==> src/rtl/dcache_rd_arbiter.sv <==
// dcache_rd_arbiter
//   Shares the single dCache read port between demand loads and the prefetch
//   engine. Prefetch addresses wait in a small FIFO. Demand wins unless it has
//   held the port for STARVE_MAX grants while prefetches are waiting. Every
//   issued read is tracked through an RD_LAT-deep pipeline so that the
//   returning data is routed to the requester that issued it.
//   Optional build macro PF_DEDUP_EN: silently discard a prefetch push whose
//   address is already queued or already in flight.
module dcache_rd_arbiter #(
  parameter int AW         = 8,
  parameter int DW         = 32,
  parameter int PF_DEPTH   = 4,
  parameter int STARVE_MAX = 3,
  parameter int RD_LAT     = 1
) (
  input  logic          clk,
  input  logic          reset_n,
  input  logic          dmd_req,
  input  logic [AW-1:0] dmd_addr,
  output logic          dmd_gnt,
  output logic          dmd_rvalid,
  output logic [DW-1:0] dmd_rdata,
  input  logic          pf_push,
  input  logic [AW-1:0] pf_addr,
  output logic          pf_full,
  input  logic          pf_flush,
  output logic          pf_rvalid,
  output logic [AW-1:0] pf_raddr,
  output logic [DW-1:0] pf_rdata,
  output logic [7:0]    pf_drop_cnt,
  output logic [AW-1:0] cache_rd_addr,
  input  logic [DW-1:0] cache_rd_data
);

  localparam int PTR_W = $clog2(PF_DEPTH);
  localparam int STV_W = $clog2(STARVE_MAX + 1);
  localparam logic [STV_W-1:0] STV_MAX   = STV_W'(STARVE_MAX);
  localparam logic [PTR_W:0]   FULL_DIFF = {1'b1, {PTR_W{1'b0}}};

  // Prefetch FIFO: storage plus wrap-bit pointers.
  logic [AW-1:0]    fifo_mem_q [PF_DEPTH];
  logic [PTR_W:0]   wr_ptr_q, wr_ptr_d;
  logic [PTR_W:0]   rd_ptr_q, rd_ptr_d;
  logic             pf_full_q, pf_full_d;
  logic [7:0]       drop_cnt_q, drop_cnt_d;

  // Arbitration state.
  logic [STV_W-1:0] starve_cnt_q, starve_cnt_d;
  logic [AW-1:0]    last_addr_q, last_addr_d;

  // Response tracking pipeline, stage 0 is loaded at grant.
  logic             pipe_vld_q  [RD_LAT];
  logic             pipe_vld_d  [RD_LAT];
  logic             pipe_pf_q   [RD_LAT];
  logic             pipe_pf_d   [RD_LAT];
  logic [AW-1:0]    pipe_addr_q [RD_LAT];
  logic [AW-1:0]    pipe_addr_d [RD_LAT];

  // Registered response outputs.
  logic             dmd_rvalid_q, dmd_rvalid_d;
  logic [DW-1:0]    dmd_rdata_q, dmd_rdata_d;
  logic             pf_rvalid_q, pf_rvalid_d;
  logic [AW-1:0]    pf_raddr_q, pf_raddr_d;
  logic [DW-1:0]    pf_rdata_q, pf_rdata_d;

  logic             fifo_empty, fifo_full;
  logic [AW-1:0]    fifo_head;
  logic             sel_dmd, sel_pf;
  logic             push_en, drop_en, dup_hit;
  logic             tail_vld, tail_pf;

  // Arbitration: demand first unless the starvation guard forces a prefetch.
  // NOTE: every signal written in always_comb gets a value on every path
  // (defaults first), otherwise synthesis infers a latch.
  always_comb begin
    fifo_empty    = (wr_ptr_q == rd_ptr_q);
    fifo_full     = ((wr_ptr_q ^ rd_ptr_q) == FULL_DIFF);
    fifo_head     = fifo_mem_q[rd_ptr_q[PTR_W-1:0]];
    sel_dmd       = dmd_req && (fifo_empty || (starve_cnt_q < STV_MAX));
    sel_pf        = !sel_dmd && !fifo_empty && !pf_flush;
    cache_rd_addr = last_addr_q;
    if (sel_dmd) begin
      cache_rd_addr = dmd_addr;
    end else if (sel_pf) begin
      cache_rd_addr = fifo_head;
    end
  end

  assign dmd_gnt = sel_dmd;

`ifdef PF_DEDUP_EN
  logic [PTR_W:0]   fifo_count;
  logic [PTR_W-1:0] slot_off [PF_DEPTH];

  // Duplicate detection against queued entries and in-flight prefetches,
  // using the state before this cycle's pop.
  always_comb begin
    fifo_count = wr_ptr_q - rd_ptr_q;
    dup_hit    = 1'b0;
    for (int i = 0; i < PF_DEPTH; i++) begin
      slot_off[i] = PTR_W'(i) - rd_ptr_q[PTR_W-1:0];
      if (({1'b0, slot_off[i]} < fifo_count) && (fifo_mem_q[i] == pf_addr)) begin
        dup_hit = 1'b1;
      end
    end
    for (int i = 0; i < RD_LAT; i++) begin
      if (pipe_vld_q[i] && pipe_pf_q[i] && (pipe_addr_q[i] == pf_addr)) begin
        dup_hit = 1'b1;
      end
    end
  end
`else
  assign dup_hit = 1'b0;
`endif

  // FIFO pointer, full flag, drop counter and starvation counter updates.
  always_comb begin
    push_en  = pf_push && !pf_flush && !dup_hit && (!fifo_full || sel_pf);
    drop_en  = pf_push && !pf_flush && !dup_hit && fifo_full && !sel_pf;
    wr_ptr_d = wr_ptr_q + {{PTR_W{1'b0}}, push_en};
    rd_ptr_d = rd_ptr_q + {{PTR_W{1'b0}}, sel_pf};
    if (pf_flush) begin
      rd_ptr_d = wr_ptr_q;
    end
    pf_full_d  = ((wr_ptr_d ^ rd_ptr_d) == FULL_DIFF);
    drop_cnt_d = drop_cnt_q;
    if (drop_en && (drop_cnt_q != 8'hFF)) begin
      drop_cnt_d = drop_cnt_q + 8'd1;
    end
    starve_cnt_d = starve_cnt_q;
    if (pf_flush || fifo_empty || sel_pf) begin
      starve_cnt_d = '0;
    end else if (sel_dmd && (starve_cnt_q < STV_MAX)) begin
      starve_cnt_d = starve_cnt_q + STV_W'(1);
    end
    last_addr_d = cache_rd_addr;
  end

  // Response pipeline shift; a flush kills every in-flight prefetch.
  always_comb begin
    pipe_vld_d[0]  = sel_dmd || sel_pf;
    pipe_pf_d[0]   = sel_pf;
    pipe_addr_d[0] = cache_rd_addr;
    for (int i = 1; i < RD_LAT; i++) begin
      pipe_vld_d[i]  = pipe_vld_q[i-1] && !(pf_flush && pipe_pf_q[i-1]);
      pipe_pf_d[i]   = pipe_pf_q[i-1];
      pipe_addr_d[i] = pipe_addr_q[i-1];
    end
  end

  // Pipeline tail: capture returning data into the owning requester's outputs.
  always_comb begin
    tail_pf      = pipe_pf_q[RD_LAT-1];
    tail_vld     = pipe_vld_q[RD_LAT-1] && !(pf_flush && tail_pf);
    dmd_rvalid_d = tail_vld && !tail_pf;
    pf_rvalid_d  = tail_vld && tail_pf;
    dmd_rdata_d  = dmd_rdata_q;
    pf_rdata_d   = pf_rdata_q;
    pf_raddr_d   = pf_raddr_q;
    if (dmd_rvalid_d) begin
      dmd_rdata_d = cache_rd_data;
    end
    if (pf_rvalid_d) begin
      pf_rdata_d = cache_rd_data;
      pf_raddr_d = pipe_addr_q[RD_LAT-1];
    end
  end

  // Control and datapath registers with asynchronous reset.
  // NOTE: sequential state uses non-blocking (<=) so every flop samples
  // pre-edge values regardless of statement order.
  always_ff @(posedge clk or negedge reset_n) begin
    if (!reset_n) begin
      wr_ptr_q     <= '0;
      rd_ptr_q     <= '0;
      pf_full_q    <= 1'b0;
      drop_cnt_q   <= '0;
      starve_cnt_q <= '0;
      last_addr_q  <= '0;
      dmd_rvalid_q <= 1'b0;
      dmd_rdata_q  <= '0;
      pf_rvalid_q  <= 1'b0;
      pf_raddr_q   <= '0;
      pf_rdata_q   <= '0;
      for (int i = 0; i < RD_LAT; i++) begin
        pipe_vld_q[i]  <= 1'b0;
        pipe_pf_q[i]   <= 1'b0;
        pipe_addr_q[i] <= '0;
      end
    end else begin
      wr_ptr_q     <= wr_ptr_d;
      rd_ptr_q     <= rd_ptr_d;
      pf_full_q    <= pf_full_d;
      drop_cnt_q   <= drop_cnt_d;
      starve_cnt_q <= starve_cnt_d;
      last_addr_q  <= last_addr_d;
      dmd_rvalid_q <= dmd_rvalid_d;
      dmd_rdata_q  <= dmd_rdata_d;
      pf_rvalid_q  <= pf_rvalid_d;
      pf_raddr_q   <= pf_raddr_d;
      pf_rdata_q   <= pf_rdata_d;
      for (int i = 0; i < RD_LAT; i++) begin
        pipe_vld_q[i]  <= pipe_vld_d[i];
        pipe_pf_q[i]   <= pipe_pf_d[i];
        pipe_addr_q[i] <= pipe_addr_d[i];
      end
    end
  end

  // FIFO storage write.
  // NOTE: the storage array has no reset; the pointers define which entries
  // are live, so stale contents are never observed.
  always_ff @(posedge clk) begin
    if (push_en) begin
      fifo_mem_q[wr_ptr_q[PTR_W-1:0]] <= pf_addr;
    end
  end

  assign pf_full     = pf_full_q;
  assign pf_drop_cnt = drop_cnt_q;
  assign dmd_rvalid  = dmd_rvalid_q;
  assign dmd_rdata   = dmd_rdata_q;
  assign pf_rvalid   = pf_rvalid_q;
  assign pf_raddr    = pf_raddr_q;
  assign pf_rdata    = pf_rdata_q;

endmodule

==> config.mk <==
export PLATFORM = asap7
export DESIGN_NAME = dcache_rd_arbiter
export DESIGN_NICKNAME = d
export VERILOG_FILES = /design/src/rtl/dcache_rd_arbiter.sv
export SDC_FILE = /design/constraint.sdc
export NUM_CORES = 1
export LEC_CHECK = 0
export CORE_ASPECT_RATIO = 0.7
export CORE_MARGIN = 2
export CORE_UTILIZATION = 62
export CORNER = BC
export DETAILED_ROUTE_END_ITERATION = 7
export DONT_BUFFER_PORTS = 1
export PLACE_DENSITY_LB_ADDON = 0.12
export REMOVE_ABC_BUFFERS = 1
export SYNTH_ARGS = -nofsm -noshare
export SYNTH_HDL_FRONTEND = slang
export SYNTH_SLANG_ARGS = --single-unit
==> constraint.sdc <==
# times in ps, capacitances in fF
create_clock -name clk -period 290 [get_ports clk]
set_input_delay 43.5 -clock clk [delete_from_list [all_inputs] [get_ports clk]]
set_output_delay 43.5 -clock clk [all_outputs]
set_load 0.5 [all_outputs]
Word level (Yosys, flattened, before mapping)
Memory sizes are Yosys's and may differ from the RTL's.
Index checks and enable logic that the tools add are counted.
{"block": "word_totals", "reg_bits": 101, "ram_bits": 32, "in_bits": 53, "output_inout_bits": 92, "wordCells": 58, "mem_count": 1}
{"name": "fifo_mem_q", "depth": 4, "word_bits": 8, "read_ports": 1, "rd_ports_with_merged_regs": 0, "wr": 1, "line": "41", "rtl": "logic [AW-1:0] fifo_mem_q [PF_DEPTH];"}
{"block": "op_classes", "n_addsub": 4, "order_cmp": 1, "eq_ne": 4, "mux": 7, "n_bitwise": 2, "reduce_logical": 26}
{"cell": "2-to-1 mux 8 bit", "count": 2}
{"cell": "logical AND 1 bit", "count": 13}
{"cell": "adder 8 x 1 -> 8 bit (second input constant)", "count": 1}
{"cell": "!= test 8 bit (second input constant)", "count": 1}
{"cell": "zero test 1 bit", "count": 7}
{"cell": "adder 3 x 1 -> 3 bit", "count": 2}
{"cell": "equality test 3 bit (second input constant)", "count": 2}
{"cell": "bitwise XOR 3 bit", "count": 2}
{"cell": "logical OR 1 bit", "count": 5}
{"cell": "2-to-1 mux 2 bit", "count": 2}
{"cell": "equality test 3 bit", "count": 1}
{"cell": "2-to-1 mux 3 bit", "count": 1}
{"cell": "adder 2 x 1 -> 2 bit (second input constant)", "count": 1}
{"cell": "less-than comparator 2 bit (second input constant)", "count": 1}
{"cell": "2-to-1 mux 1 bit", "count": 2}
{"cell": "nonzero test 2 bit", "count": 1}

Longest topological paths before layout
Gate-level depths: netlist (run 1).
{"block": "logic_depth", "ltp_word": 11, "depth_mapped": 9, "ltp_nobuf": 6}

Worst setup path before layout (run 1)
Ideal clock, no wire load.
{"block": "synth_timing", "path_type": "register to output", "start": "reg rd_ptr_q[0]", "end": "out cache_rd_addr[0]", "arrival_time_ps": 207.6, "required_ps": 246.5, "slack_ps": 38.9, "stages_incl_launch_ff": 8, "n_path_buf": 1, "path_cell_list": "DFFASRHQNx1 XOR2x2 NOR3x1 OR2x2 BUFx3 OR3x1 OA211x2 AO21x1"}
{"block": "synth_between", "elab_chain_len": 8, "elab_cells_between_ends": 10, "classes_between": "eq/ne: 1; mux: 2; reduce/logical: 6; memory: 1"}
{"element": "start: declaration", "line": "43", "rtl": "logic [PTR_W:0] rd_ptr_q, rd_ptr_d;"}
{"element": "start signal: assignment", "line": "192", "rtl": "rd_ptr_q <= rd_ptr_d;"}
{"element": "equality test 3 bit", "line": "76", "rtl": "fifo_empty = (wr_ptr_q == rd_ptr_q);"}
{"element": "logical OR 1 bit", "line": "79", "rtl": "sel_dmd = dmd_req && (fifo_empty || (starve_cnt_q < STV_MAX));"}
{"element": "logical AND 1 bit", "line": "79"}
{"element": "zero test 1 bit", "line": "80", "rtl": "sel_pf = !sel_dmd && !fifo_empty && !pf_flush;"}
{"element": "logical AND 1 bit (2 in a row)", "line": "80"}
{"element": "2-to-1 mux 8 bit", "line": "84", "rtl": "end else if (sel_pf) begin"}
{"element": "2-to-1 mux 8 bit (*)", "line": "82", "rtl": "if (sel_dmd) begin"}
{"element": "end: declaration", "line": "31", "rtl": "output logic [AW-1:0] cache_rd_addr,"}
Every way passes the cells marked *; elsewhere a longest branch is shown, timed or not.

Worst setup path in the final report (run 1)
{"block": "layout_timing", "start": "reg rd_ptr_q[2]", "end": "out cache_rd_addr[2]"}
{"block": "layout_between", "elab_chain_len": 8, "elab_cells_between_ends": 9, "classes_between": "eq/ne: 1; mux: 2; reduce/logical: 6"}
{"element": "equality test 3 bit (*)", "line": "76"}
{"element": "logical OR 1 bit", "line": "79"}
{"element": "logical AND 1 bit", "line": "79"}
{"element": "zero test 1 bit", "line": "80"}
{"element": "logical AND 1 bit (2 in a row)", "line": "80"}
{"element": "2-to-1 mux 8 bit", "line": "84"}
{"element": "2-to-1 mux 8 bit (*)", "line": "82"}
Marks and branches as above.

==> metrics.md, run 1 <==
| Metric | Value |
|---|---|
| Core area | 139 sq um |
| Kind of critical path | reg -> out |
| Final WS setup | -5.11 ps |
| Status | finished, violations left |
| Detailed Route Iter0 Violations | 228 |
| CP max FO | 4 |
| Critical Path End Type | primary output |
| Drt pass-1 iters | 4 |
| CTS Root Cell | BUFx4 |
| Site Rows | 36 |
| CTS tree | built |
| Synth warn | 1 |
| #FFs+latches synth | 133 |
| Die H | 14.0 um |
| Pre-CTS WS | 34.9 ps |
| Adder-cell share of the synthesized area | 0% |
| Pins Over Slew Limit | 0 |
| Register-to-Register Path Depth | 8 |
| Largest net degree at the start of global routing | 102 |
| Async SR Flop Fraction | 75.9% |
| Final hold vios | 5 |
| Largest family of logic cells by synthesized area | simple AND/OR/NAND/NOR gates |
| I/O pin total | 145 |
| Launch point of the worst path | rd_ptr_q[2] |
| Worst-path clk slew | 12 ps |
| DR WL M4 | 352 um |
| Tightest Hold Check Type | in -> async |
| Layout area overhead | 22.5% |
| Simple-gate share of the synthesized area | 17.8% |
| Antenna Nets Post-Route | 0 |
| Complex-gate fraction of the synthesized area | 17.4% |
| Leak Pwr | 55.7 nW |
| Post-synthesis xor/xnor area fraction | 2.56% |
| Ant. Diodes | 0 |
| Cell taking the most area after synthesis | DFFASRHQNx1 |
| Clock Tree Buf Depth | 2 |
| CP Data Arrival Time | 252 ps |
| Post-synthesis cell area | 89.4 sq um |
| GRT Residual Overflow | 0 |
| Sequential fraction of the synthesis area | 53.3% |
| Peak supply drop | 10.7 mV |
| Vias in the first global route | 5867 |
| Clock latency on the worst-skew pair | 62 ps |
| Crit Reg-Reg Endpoint | fifo_mem_q[2][5] |
| Startpoint types | flip-flop |
| Worst Path Required | 247 ps |
| Final Cycle Share | 102% |
| First-pass GRT wire length | 3.13 mm |
| H-Tree Depth | 4 |
| Syn Area/Cell | 0.141 sq um |
| FILL cells | 620 |
| IO Port Bufs | 0 |
| Share of cells above drive strength 1 | 34.8% |
| Synth area leaders | DFFASRHQNx1, DFFHQNx1, AO21x1 |
| Cells after synthesis | 635 |
| Total power | 3.55 mW |
| Clk sink count | 133 |
| Commonest cells after routing, fill and taps aside | INVx1, BUFx2, DFFASRHQNx1, TIEHIx1, AO21x1 |
| Fin area | 109 sq um |
| Slew @ Worst Pin | 217 ps |
| Violated checks | hold timing, setup timing |
| Die Wd | 18.4 um |
| Reg-to-reg slack, setup | 45 ps |
| Detailed Route WL | 2.05 mm |
| Peak Freq | 3390 MHz |
| Post-DP Area | 94.3 sq um |
| Clk_skew | 4.53 ps |
| Vias/cell | 7.01 |
| Fin nets | 902 |
| DRC errors left | 0 |
| Post-DP HPWL | 1.38 mm |
| GPL Wtd Cong | 0.563 |
| Worst Setup EP | cache_rd_addr[2] |
| Routed len/inst | 2.20 um |
| Maxcap violations | 0 |
| Hold WS | -6.63 ps |
| Top_reg_cell synth | DFFASRHQNx1 |
| RSZ-0062 raised after global routing | yes |
| Vias | 6547 |
| DP Cell Count | 786 |
| Pwr/cell area | 32500 nW/um^2 |
| Commonest non-fill, non-tap cell in the layout | INVx1 |
| Min Tclk post-route | 295 ps |
| Final setup violation count | 8 |
| Die footprint | 258 sq um |
| Synth unique cells | 33 |
| Post-Layout Cell Count | 934 |
| TritonCTS Buffers | 17 |
| Synth top area share | 42.8% |
| Initial Utilization | 64.5% |
| M3 Routed Length | 940 um |
| Critical R2R Launch | rd_ptr_q[2] |
| Slew HR | 32.2% |
| GRT Util Overall | 9.44% |
| DRT M2 WL | 657 um |
-- cells in the mapped netlist, types with 8 or more instances --
cell type      n
AND3x1        33
OR3x1         19
INVx1        118
AND2x2        41
DFFHQNx1      32
BUFx2         29
DFFASRHQNx1  101
OA211x2       27
NAND2x1       64
OA21x2        45
XNOR2x2        8
AO21x1        75
-- per-stage QoR --
step / TNS [ps] / hold WS [ps] / util (%)
6_report: -31.7 / -6.63 / 79.0
5_1_grt: -97.1 / 0.215 / 79.0
4_1_cts: -53.1 / 0.0268 / 78.6
3_5_place_dp: 0 / 34.5 / 68.1
3_3_place_gp: 0 / 34.4 / 68.1
2_1_floorplan: -3552 / 26.6 / -
-- how the worst min path moves through the flow --
stage	endpoint	slack, ps	depth (start not counted)	from
after floorplan	dmd_rdata[0]	27	0	reset_n
after global placement	dmd_rdata[9]	34	0	reset_n
after detailed placement	pf_rdata[7]	34	0	reset_n
after CTS	fifo_mem_q[1][7]	0.03	2	pf_addr[7]
after global routing	dmd_rdata[8]	0.2	3	cache_rd_data[8]
final	pf_rdata[28]	-7	2	reset_n
-- critical path: stages (launching register included) --
cell,delay [ps]
DFFASRHQNx1,51
XOR2x2,33
NOR3x2,14
OR2x2,24
OR3x1,21
OA211x2,27
AO21x1,18
-- area by class of cell --
| type | count | area, sq um | area share, % |
|---|---|---|---|
| clock buffer | 19 | 4.04 | 3.69 |
| clock inverter | 13 | 2.08 | 1.90 |
| inverter | 118 | 5.21 | 4.75 |
| multi-input combinational | 348 | 34.1 | 31.1 |
| sequential | 133 | 47.6 | 43.5 |
| tap | 72 | 2.10 | 1.92 |
| tie | 101 | 4.42 | 4.03 |
| timing repair buffer | 130 | 9.96 | 9.09 |
-- state kept, by name, summed over array words and instances, names as in the netlist --
name	count
dmd_rdata	32
dmd_rvalid	1
fifo_mem_q	32
pf_drop_cnt	8
pf_full	1
pf_raddr	8
pf_rdata	32
pf_rvalid	1
pipe_addr_q	8
pipe_pf_q	1
pipe_vld_q	1
rd_ptr_q	3
starve_cnt_q	2
wr_ptr_q	3
-- cells by family after synthesis --
logic type	count (synthesis)
buffers and inverters	154
other	1
xor gates and xnor gates	14
and+or+nand+nor	178
AOI/OAI and AO/OA	155
DFF	133
-- what timing repair did --
| item | in CTS | in global routing |
|---|---|---|
| hold buffers | 103 | 5 |
| setup endpoints to repair | 9 | 9 |
| setup buffers | 6 | 1 |
| pin swaps | 4 | 4 |
| endpoints found under the hold margin | 211 | 12 |
| cloned | 1 | 0 |
-- per-layer routing --
layer  global-route usage (%)  part of all wire, %  vias to the layer above
M1                          -                    -                     2345
M2                       20.4                   32                     3507
M3                       18.4                   46                      591
M4                       4.84                   17                      104
M5                       2.74                  5.0                        0
M6                          0                    0                        0
M7                          0                    0                        -
-- power by group --
group	total [mW]	internal [mW]	switching, mW
registers	1.30	1.14	0.158
clock network	0.752	0.426	0.326
logic	1.51	0.816	0.690
No activity file was read; power rests on OpenSTA's default activity.
==> inputs of run 2 (changes only) <==
Settings changed: CELL_PAD_IN_SITES_DETAIL_PLACEMENT set to 1, CELL_PAD_IN_SITES_GLOBAL_PLACEMENT set to 1, CORE_UTILIZATION 62 to 50, RECOVER_POWER set to 25.
==> run 2 against run 1 <==
  * The flow finishes with violations (capacitance limit, slew limit, setup timing)
  * Sequential share of layout area up 0.29 points
  * Core utilization decreased by 16 points
  * Sequential power about the same
  * Cell area down 0.65%
==> metrics.md, run 2 (synthesis gave the netlist of run 1 again) <==
| Metric | Value |
|---|---|
| FILL cells | 1295 (+110%) |
| Total power | 3.54 mW (-0.27%) |
| IO Port Bufs | 0 (unchanged) |
| Detailed Route Iter0 Violations | 187 (-18%) |
| FF+latch area | 47.6 sq um (unchanged) |
| First-pass GRT wire length | 3.37 mm (+7.7%) |
| Layout area overhead | 21.7% |
| Register-to-Register Path Depth | 8 (unchanged) |
| Core area | 171 sq um (+24%) |
| Reg-to-reg slack, setup | 42 ps (-4 ps) |
| GRT Util Overall | 8.68% (-0.76 points) |
| Fin Setup TNS | -4.46 ps (+27.3 ps) |
| Tightest Hold Check Type | in -> reg |
| Startpoint types | flip-flop |
| Hold Path Stages | 3 |
| Clock latency on the worst-skew pair | 61 ps (about the same) |
| Violated checks | capacitance limit, slew limit, setup timing |
| Crit path cell chain | XOR2x2, NOR3x2, OR2x2, OR3x1, OA211x2, AO21x1 |
| Clk sink count | 133 (unchanged) |
| Critical R2R Launch | rd_ptr_q[1] |
| CP max FO | 5 (+1) |
| Vias | 6459 (-1.3%) |
| Crit Reg-Reg Endpoint | fifo_mem_q[2][6] |
| Final core utilization | 63.4% (-16 points) |
| Multi-input logic area | 34.0 sq um (-0.21%) |
| GPL Wtd Cong | 0.561 (-0.34%) |
| Site Rows | 40 (+11%) |
| Final WS setup | -2.06 ps (+3.05 ps) |
| Hold WS | 3.24 ps (+9.86 ps) |
| Vias/cell | 6.87 (-2.0%) |
| Status | finished, violations left |
| Slowest stage delay, CP | 46 ps (-5 ps) |
| Clk_skew | 3.73 ps (-0.806 ps) |
| Commonest non-fill, non-tap cell in the layout | INVx1 |
| Die H | 15.2 um (+8.1%) |
| Final Cycle Share | 101% (-1.1 points) |
| I/O pin total | 145 (unchanged) |
| Die footprint | 303 sq um (+18%) |
| Commonest cells after routing, fill and taps aside | INVx1, BUFx2, DFFASRHQNx1, TIEHIx1, AO21x1 |
| Fin area | 109 sq um (-0.65%) |
| Post-DP Area | 94.5 sq um (+0.25%) |
| CTS Root Cell | BUFx4 |
| TritonCTS Buffers | 17 (unchanged) |
| Min Tclk post-route | 292 ps (-3.05 ps) |
| Detailed Route WL | 2.22 mm (+8.4%) |
| RSZ-0062 raised after global routing | yes |
| Fin nets | 900 (-0.22%) |
| Die Wd | 20.0 um (+8.9%) |
| Peak Freq | 3420 MHz (+1.0%) |
| Kind of critical path | reg -> out |
| Peak supply drop | 15.2 mV (+42%) |
| Maxcap violations | 1 (+1) |
| Worst-path clk slew | 12 ps (about the same) |
| Pwr/cell area | 32600 nW/um^2 (+0.39%) |
| Worst Path Required | 247 ps (about the same) |
| Share of cells above drive strength 1 | 34.4% (-0.38 points) |
| Hold path endpoint | dmd_rdata[18] |
| Vias in the first global route | 5934 (+1.1%) |
| Critical Path End Type | primary output |
| Drt pass-1 iters | 4 (unchanged) |
| GRT Residual Overflow | 0 (unchanged) |
| Slew @ Worst Pin | 405 ps (+188 ps) |
| H-Tree Depth | 4 (unchanged) |
| Antenna Nets Post-Route | 0 (unchanged) |
| Final setup violation count | 5 (-3) |
| CTS tree | built |
| Pins Over Slew Limit | 102 (+102) |
| Hold path startpoint | cache_rd_data[18] |
| Initial Utilization | 52.1% (-12 points) |
| Final hold vios | 0 (-5) |
| Largest net degree at the start of global routing | 102 (unchanged) |
| DRC errors left | 0 (unchanged) |
| Clock Tree Buf Depth | 2 (unchanged) |
| Slew HR | -26.4% (-59 points) |
| Ant. Diodes | 0 (unchanged) |
| Slowest-stage cell, CP | DFFASRHQNx1 |
| CP Data Arrival Time | 249 ps (-3 ps) |
| Post-DP HPWL | 1.50 mm (+8.5%) |
| Leak Pwr | 55.4 nW (-0.61%) |
| Routed len/inst | 2.37 um (+7.7%) |
## run 2: per-stage QoR
step / instances / worst slack [ps]
floorplan: 699 / -75.3
CTS: 930 / -2.99
finish: 940 / -2.06
global placement: 792 / 41.7
detailed placement: 792 / 37.4
global route: 940 / -10.8
## run 2: how the worst max path moves through the flow
stage,from,end,slack (ps)
final,rd_ptr_q[0],cache_rd_addr[1],-2
after global routing,rd_ptr_q[0],cache_rd_addr[3],-11
after CTS,rd_ptr_q[1],cache_rd_addr[3],-3
after detailed placement,wr_ptr_q[2],cache_rd_addr[3],37
after global placement,rd_ptr_q[1],fifo_mem_q[2][4],42
after floorplan,pipe_pf_q,pf_rdata[23],-75
## run 2: layout make-up
cell class,count,share of cell area (%)
flip-flops and latches,133,43.8
multi-input cells,348,31.3
repair buffers,128,9.10
inverters,118,4.78
tie cells,101,4.06
clock buffers,20,3.69
well taps,80,2.14
clock inverters,12,1.19
## run 2: metal layers
layer	vias up	routed length, um	GRT usage (%)
M1	2340	-	-
M2	3576	826	19.5
M3	448	998	16.1
M4	95	292	4.41
M5	0	107	2.67
M6	0	0	0
M7	-	0	0
## run 2: critical path: cells and delay by family, from the launching register on
kind / cells / cell delay (ps)
simple gates: 3 / 62
xor+xnor: 1 / 33
compound gates: 2 / 44
flops: 1 / 46
## run 2: timing repair
action                     in CTS  in global routing
gates cloned                    1                  0
pin swaps                       9                  8
hold buffers                   96                  7
setup buffers                   9                  3
setup endpoints to repair       8                  8
hold endpoints to repair      211                 21
## run 2: power breakdown
group / total, mW / switching (mW) / internal, mW
registers: 1.30 / 0.162 / 1.14
clock network: 0.723 / 0.310 / 0.413
logic: 1.52 / 0.695 / 0.824
total: 3.54 / 1.17 / 2.38
==> inputs of run 3 (changes only) <==
Settings changed: CORE_UTILIZATION 50 to 25.
Clock period 290 ps to 326 ps, I/O delays scaled along.
==> run 3 against run 2 <==
  * The flow finishes with violations (capacitance limit, slew limit)
  * Highest routed layer unchanged
  * Sequential cell count unchanged
  * Critical path type unchanged
  * Clock-buffer cell count unchanged
  * Clock power up 23%
  * Combinational power down 18%
  * Global-route usage down 3.2 points
  * Cell area down 0.76%
==> metrics.md, run 3 (synthesis gave the netlist of run 1 again) <==
| Metric | Value |
|---|---|
| FF+latch area | 47.6 sq um (unchanged) |
| Reg-to-reg slack, setup | 51 ps (+9 ps) |
| Critical R2R Launch | rd_ptr_q[0] |
| Routed len/inst | 2.59 um (+9.6%) |
| Switching fraction of total power | 32.0% (-0.92 points) |
| Psw | 1.05 mW (-10%) |
| Kind of critical path | reg -> out |
| Flop pwr share | 35.2% (-1.5 points) |
| Slew HR | -12.6% (+14 points) |
| CTS tree | built |
| Die footprint | 527 sq um (+74%) |
| Vias | 6123 (-5.2%) |
| CTS Root Cell | BUFx8 |
| Vias/cell | 6.61 (-3.9%) |
| Crit Reg-Reg Endpoint | fifo_mem_q[1][6] |
| Startpoint types | flip-flop |
| GRT Util Overall | 5.51% (-3.2 points) |
| Status | finished, violations left |
| Final setup violation count | 0 (-5) |
| P_int | 2.23 mW (-6.3%) |
| IO Port Bufs | 0 (unchanged) |
| CP top delay family | simple AND/OR/NAND/NOR gates |
| Slowest stage delay, CP | 52 ps (+6 ps) |
| Clock latency on the worst-skew pair | 59 ps (-2 ps) |
| Share of cells above drive strength 1 | 30.2% (-4.2 points) |
| Crit path cell chain | XOR2x2, NOR3x1, OR2x6, OR3x1, OA211x2, AO21x1 |
| Pins Over Slew Limit | 102 (unchanged) |
| Layout area overhead | 20.8% |
| Leak Pwr | 54.8 nW (-1.0%) |
| Die H | 19.8 um (+31%) |
| Final hold vios | 0 (unchanged) |
| Multi-input logic area | 33.8 sq um (-0.64%) |
| Final WS setup | 14.1 ps (+16.2 ps) |
| First-pass GRT wire length | 3.50 mm (+3.9%) |
| Site Rows | 58 (+45%) |
| I/O pin total | 145 (unchanged) |
| Peak supply drop | 5.44 mV (-64%) |
| Peak Freq | 3210 MHz |
| Tightest Hold Check Type | in -> reg |
| Fin Setup TNS | 0 ps (+4.46 ps) |
| CP max FO | 10 (+5) |
| Detailed Route Iter0 Violations | 186 (-0.53%) |
| Critical Path End Type | primary output |
| Commonest non-fill, non-tap cell in the layout | INVx1 |
| Crit path depth | 6 (unchanged) |
| Violated checks | capacitance limit, slew limit |
| Pre-CTS WS | 46.5 ps (+9.15 ps) |
| Min Tclk post-route | 312 ps |
| CP Data Arrival Time | 263 ps (+14 ps) |
| Final Cycle Share | 95.7% |
| Largest net degree at the start of global routing | 102 (unchanged) |
| Clock share of power | 27.0% (+6.6 points) |
| Critical path buffers and inverters | 0 (unchanged) |
| Die Wd | 26.6 um (+33%) |
| Drt pass-1 iters | 4 (unchanged) |
| TritonCTS Buffers | 17 (unchanged) |
| Clock Tree Buf Depth | 2 (unchanged) |
| Launch point of the worst path | rd_ptr_q[1] |
| Commonest cells after routing, fill and taps aside | INVx1, DFFASRHQNx1, TIEHIx1 |
| Post-DP HPWL | 1.69 mm (+12%) |
| Vias in the first global route | 5772 (-2.7%) |
| Detailed Route WL | 2.40 mm (+8.1%) |
| Register-to-Register Path Depth | 8 (unchanged) |
| Power share of the combinational group | 37.7% (-5.1 points) |
| Slew @ Worst Pin | 360 ps (-44.1 ps) |
| Maxcap violations | 1 (unchanged) |
| Worst Path Required | 277 ps (+31 ps) |
| Ant. Diodes | 0 (unchanged) |
| DRC errors left | 0 (unchanged) |
| Final core utilization | 30.6% (-33 points) |
| Antenna Nets Post-Route | 0 (unchanged) |
| DP Cell Count | 824 (+4.0%) |
| Worst Setup EP | cache_rd_addr[6] |
| Core area | 353 sq um (+110%) |
| Fin nets | 851 (-5.4%) |
| RSZ-0062 raised after global routing | no |
| Slowest-stage cell, CP | DFFASRHQNx1 |
| Clk sink count | 133 (unchanged) |
| Worst-path clk slew | 11 ps (about the same) |
| Clk_skew | 4.56 ps (+0.830 ps) |
| Initial Utilization | 25.3% (-27 points) |
| GPL Wtd Cong | 0.522 (-7.0%) |
| GRT Residual Overflow | 0 (unchanged) |
| Post-Layout Cell Count | 927 (-1.4%) |
| FILL cells | 1885 (+46%) |
| H-Tree Depth | 4 (unchanged) |
| Pwr/cell area | 30400 nW/um^2 (-6.8%) |
==> run 3: changes by cell type in the layout (fill, tap and decap cells not counted), moves of 2 or more <==
cell     before  now
BUFx6f        3    1
BUFx3        21   13
INVx3         5    2
BUFx10       16    0
BUFx2       103   65
BUFx16f       0   16
INVx4         2    4
==> run 3: area by class of cell <==
cell class              count  share of cell area, %
clock buffers              20                   5.70
clock inverters            12                   1.19
inverters                 118                   4.79
multi-input cells         347                   31.3
flip-flops and latches    133                   44.1
well taps                 116                   3.13
tie cells                 101                   4.09
repair buffers             80                   5.69
==> run 3: power by group through the flow <==
stage | clock (mW) | combinational [mW] | sequential, mW
after global routing | 0.925 | 1.32 | 1.17
after CTS | 0.903 | 1.25 | 1.16
after floorplan | 0 | 0.944 | 1.20
after global placement | 0 | 1.15 | 1.18
after detailed placement | 0 | 1.16 | 1.18
final | 0.886 | 1.24 | 1.15
==> run 3: metrics by stage <==
stage	hold slack [ps]	area [sq um]	total power, mW
final	2.98	108	3.28
after global routing	0.206	108	3.41
after CTS	0.0973	108	3.31
after detailed placement	39.9	95.1	2.34
after global placement	39.7	95.1	2.33
after floorplan	32.0	90.9	2.15
==> run 3: repair_timing <==
action,CTS,global route
hold buffers,63,2
hold endpoints to repair,207,5
setup endpoints to repair,8,8
setup buffers,5,1
==> run 3: worst register-to-register path: stages, from the launching register on <==
cell         delay, ps
DFFASRHQNx1         44
BUFx3               17
BUFx3               16
BUFx3               19
XNOR2x1             17
AND4x2              36
OR2x2               25
OR3x1               55
OA21x2              35
==> run 3: worst min path at each step <==
| stage | to | slack (ps) | start | cells past startpoint |
|---|---|---|---|---|
| global route | starve_cnt_q[0] | 0.2 | dmd_req | 2 |
| finish | starve_cnt_q[0] | 3 | dmd_req | 2 |
| CTS | pf_rdata[5] | 0.1 | cache_rd_data[5] | 2 |
| floorplan | dmd_rdata[0] | 32 | reset_n | 0 |
| global placement | pf_drop_cnt[7] | 40 | pf_drop_cnt[7] | 1 |
| detailed placement | pf_rdata[19] | 40 | reset_n | 0 |
==> run 3: routing by layer <==
| layer | global-route usage [%] | wire [um] | up-vias | share of wire, % |
|---|---|---|---|---|
| M5 | 2.34 | 162 | 0 | 6.7 |
| M1 | - | - | 2244 | - |
| M6 | 0 | 0 | 0 | 0 |
| M2 | 11.9 | 988 | 3429 | 41 |
| M3 | 9.83 | 999 | 340 | 42 |
| M4 | 3.28 | 253 | 110 | 11 |
| M7 | 0 | 0 | - | 0 |
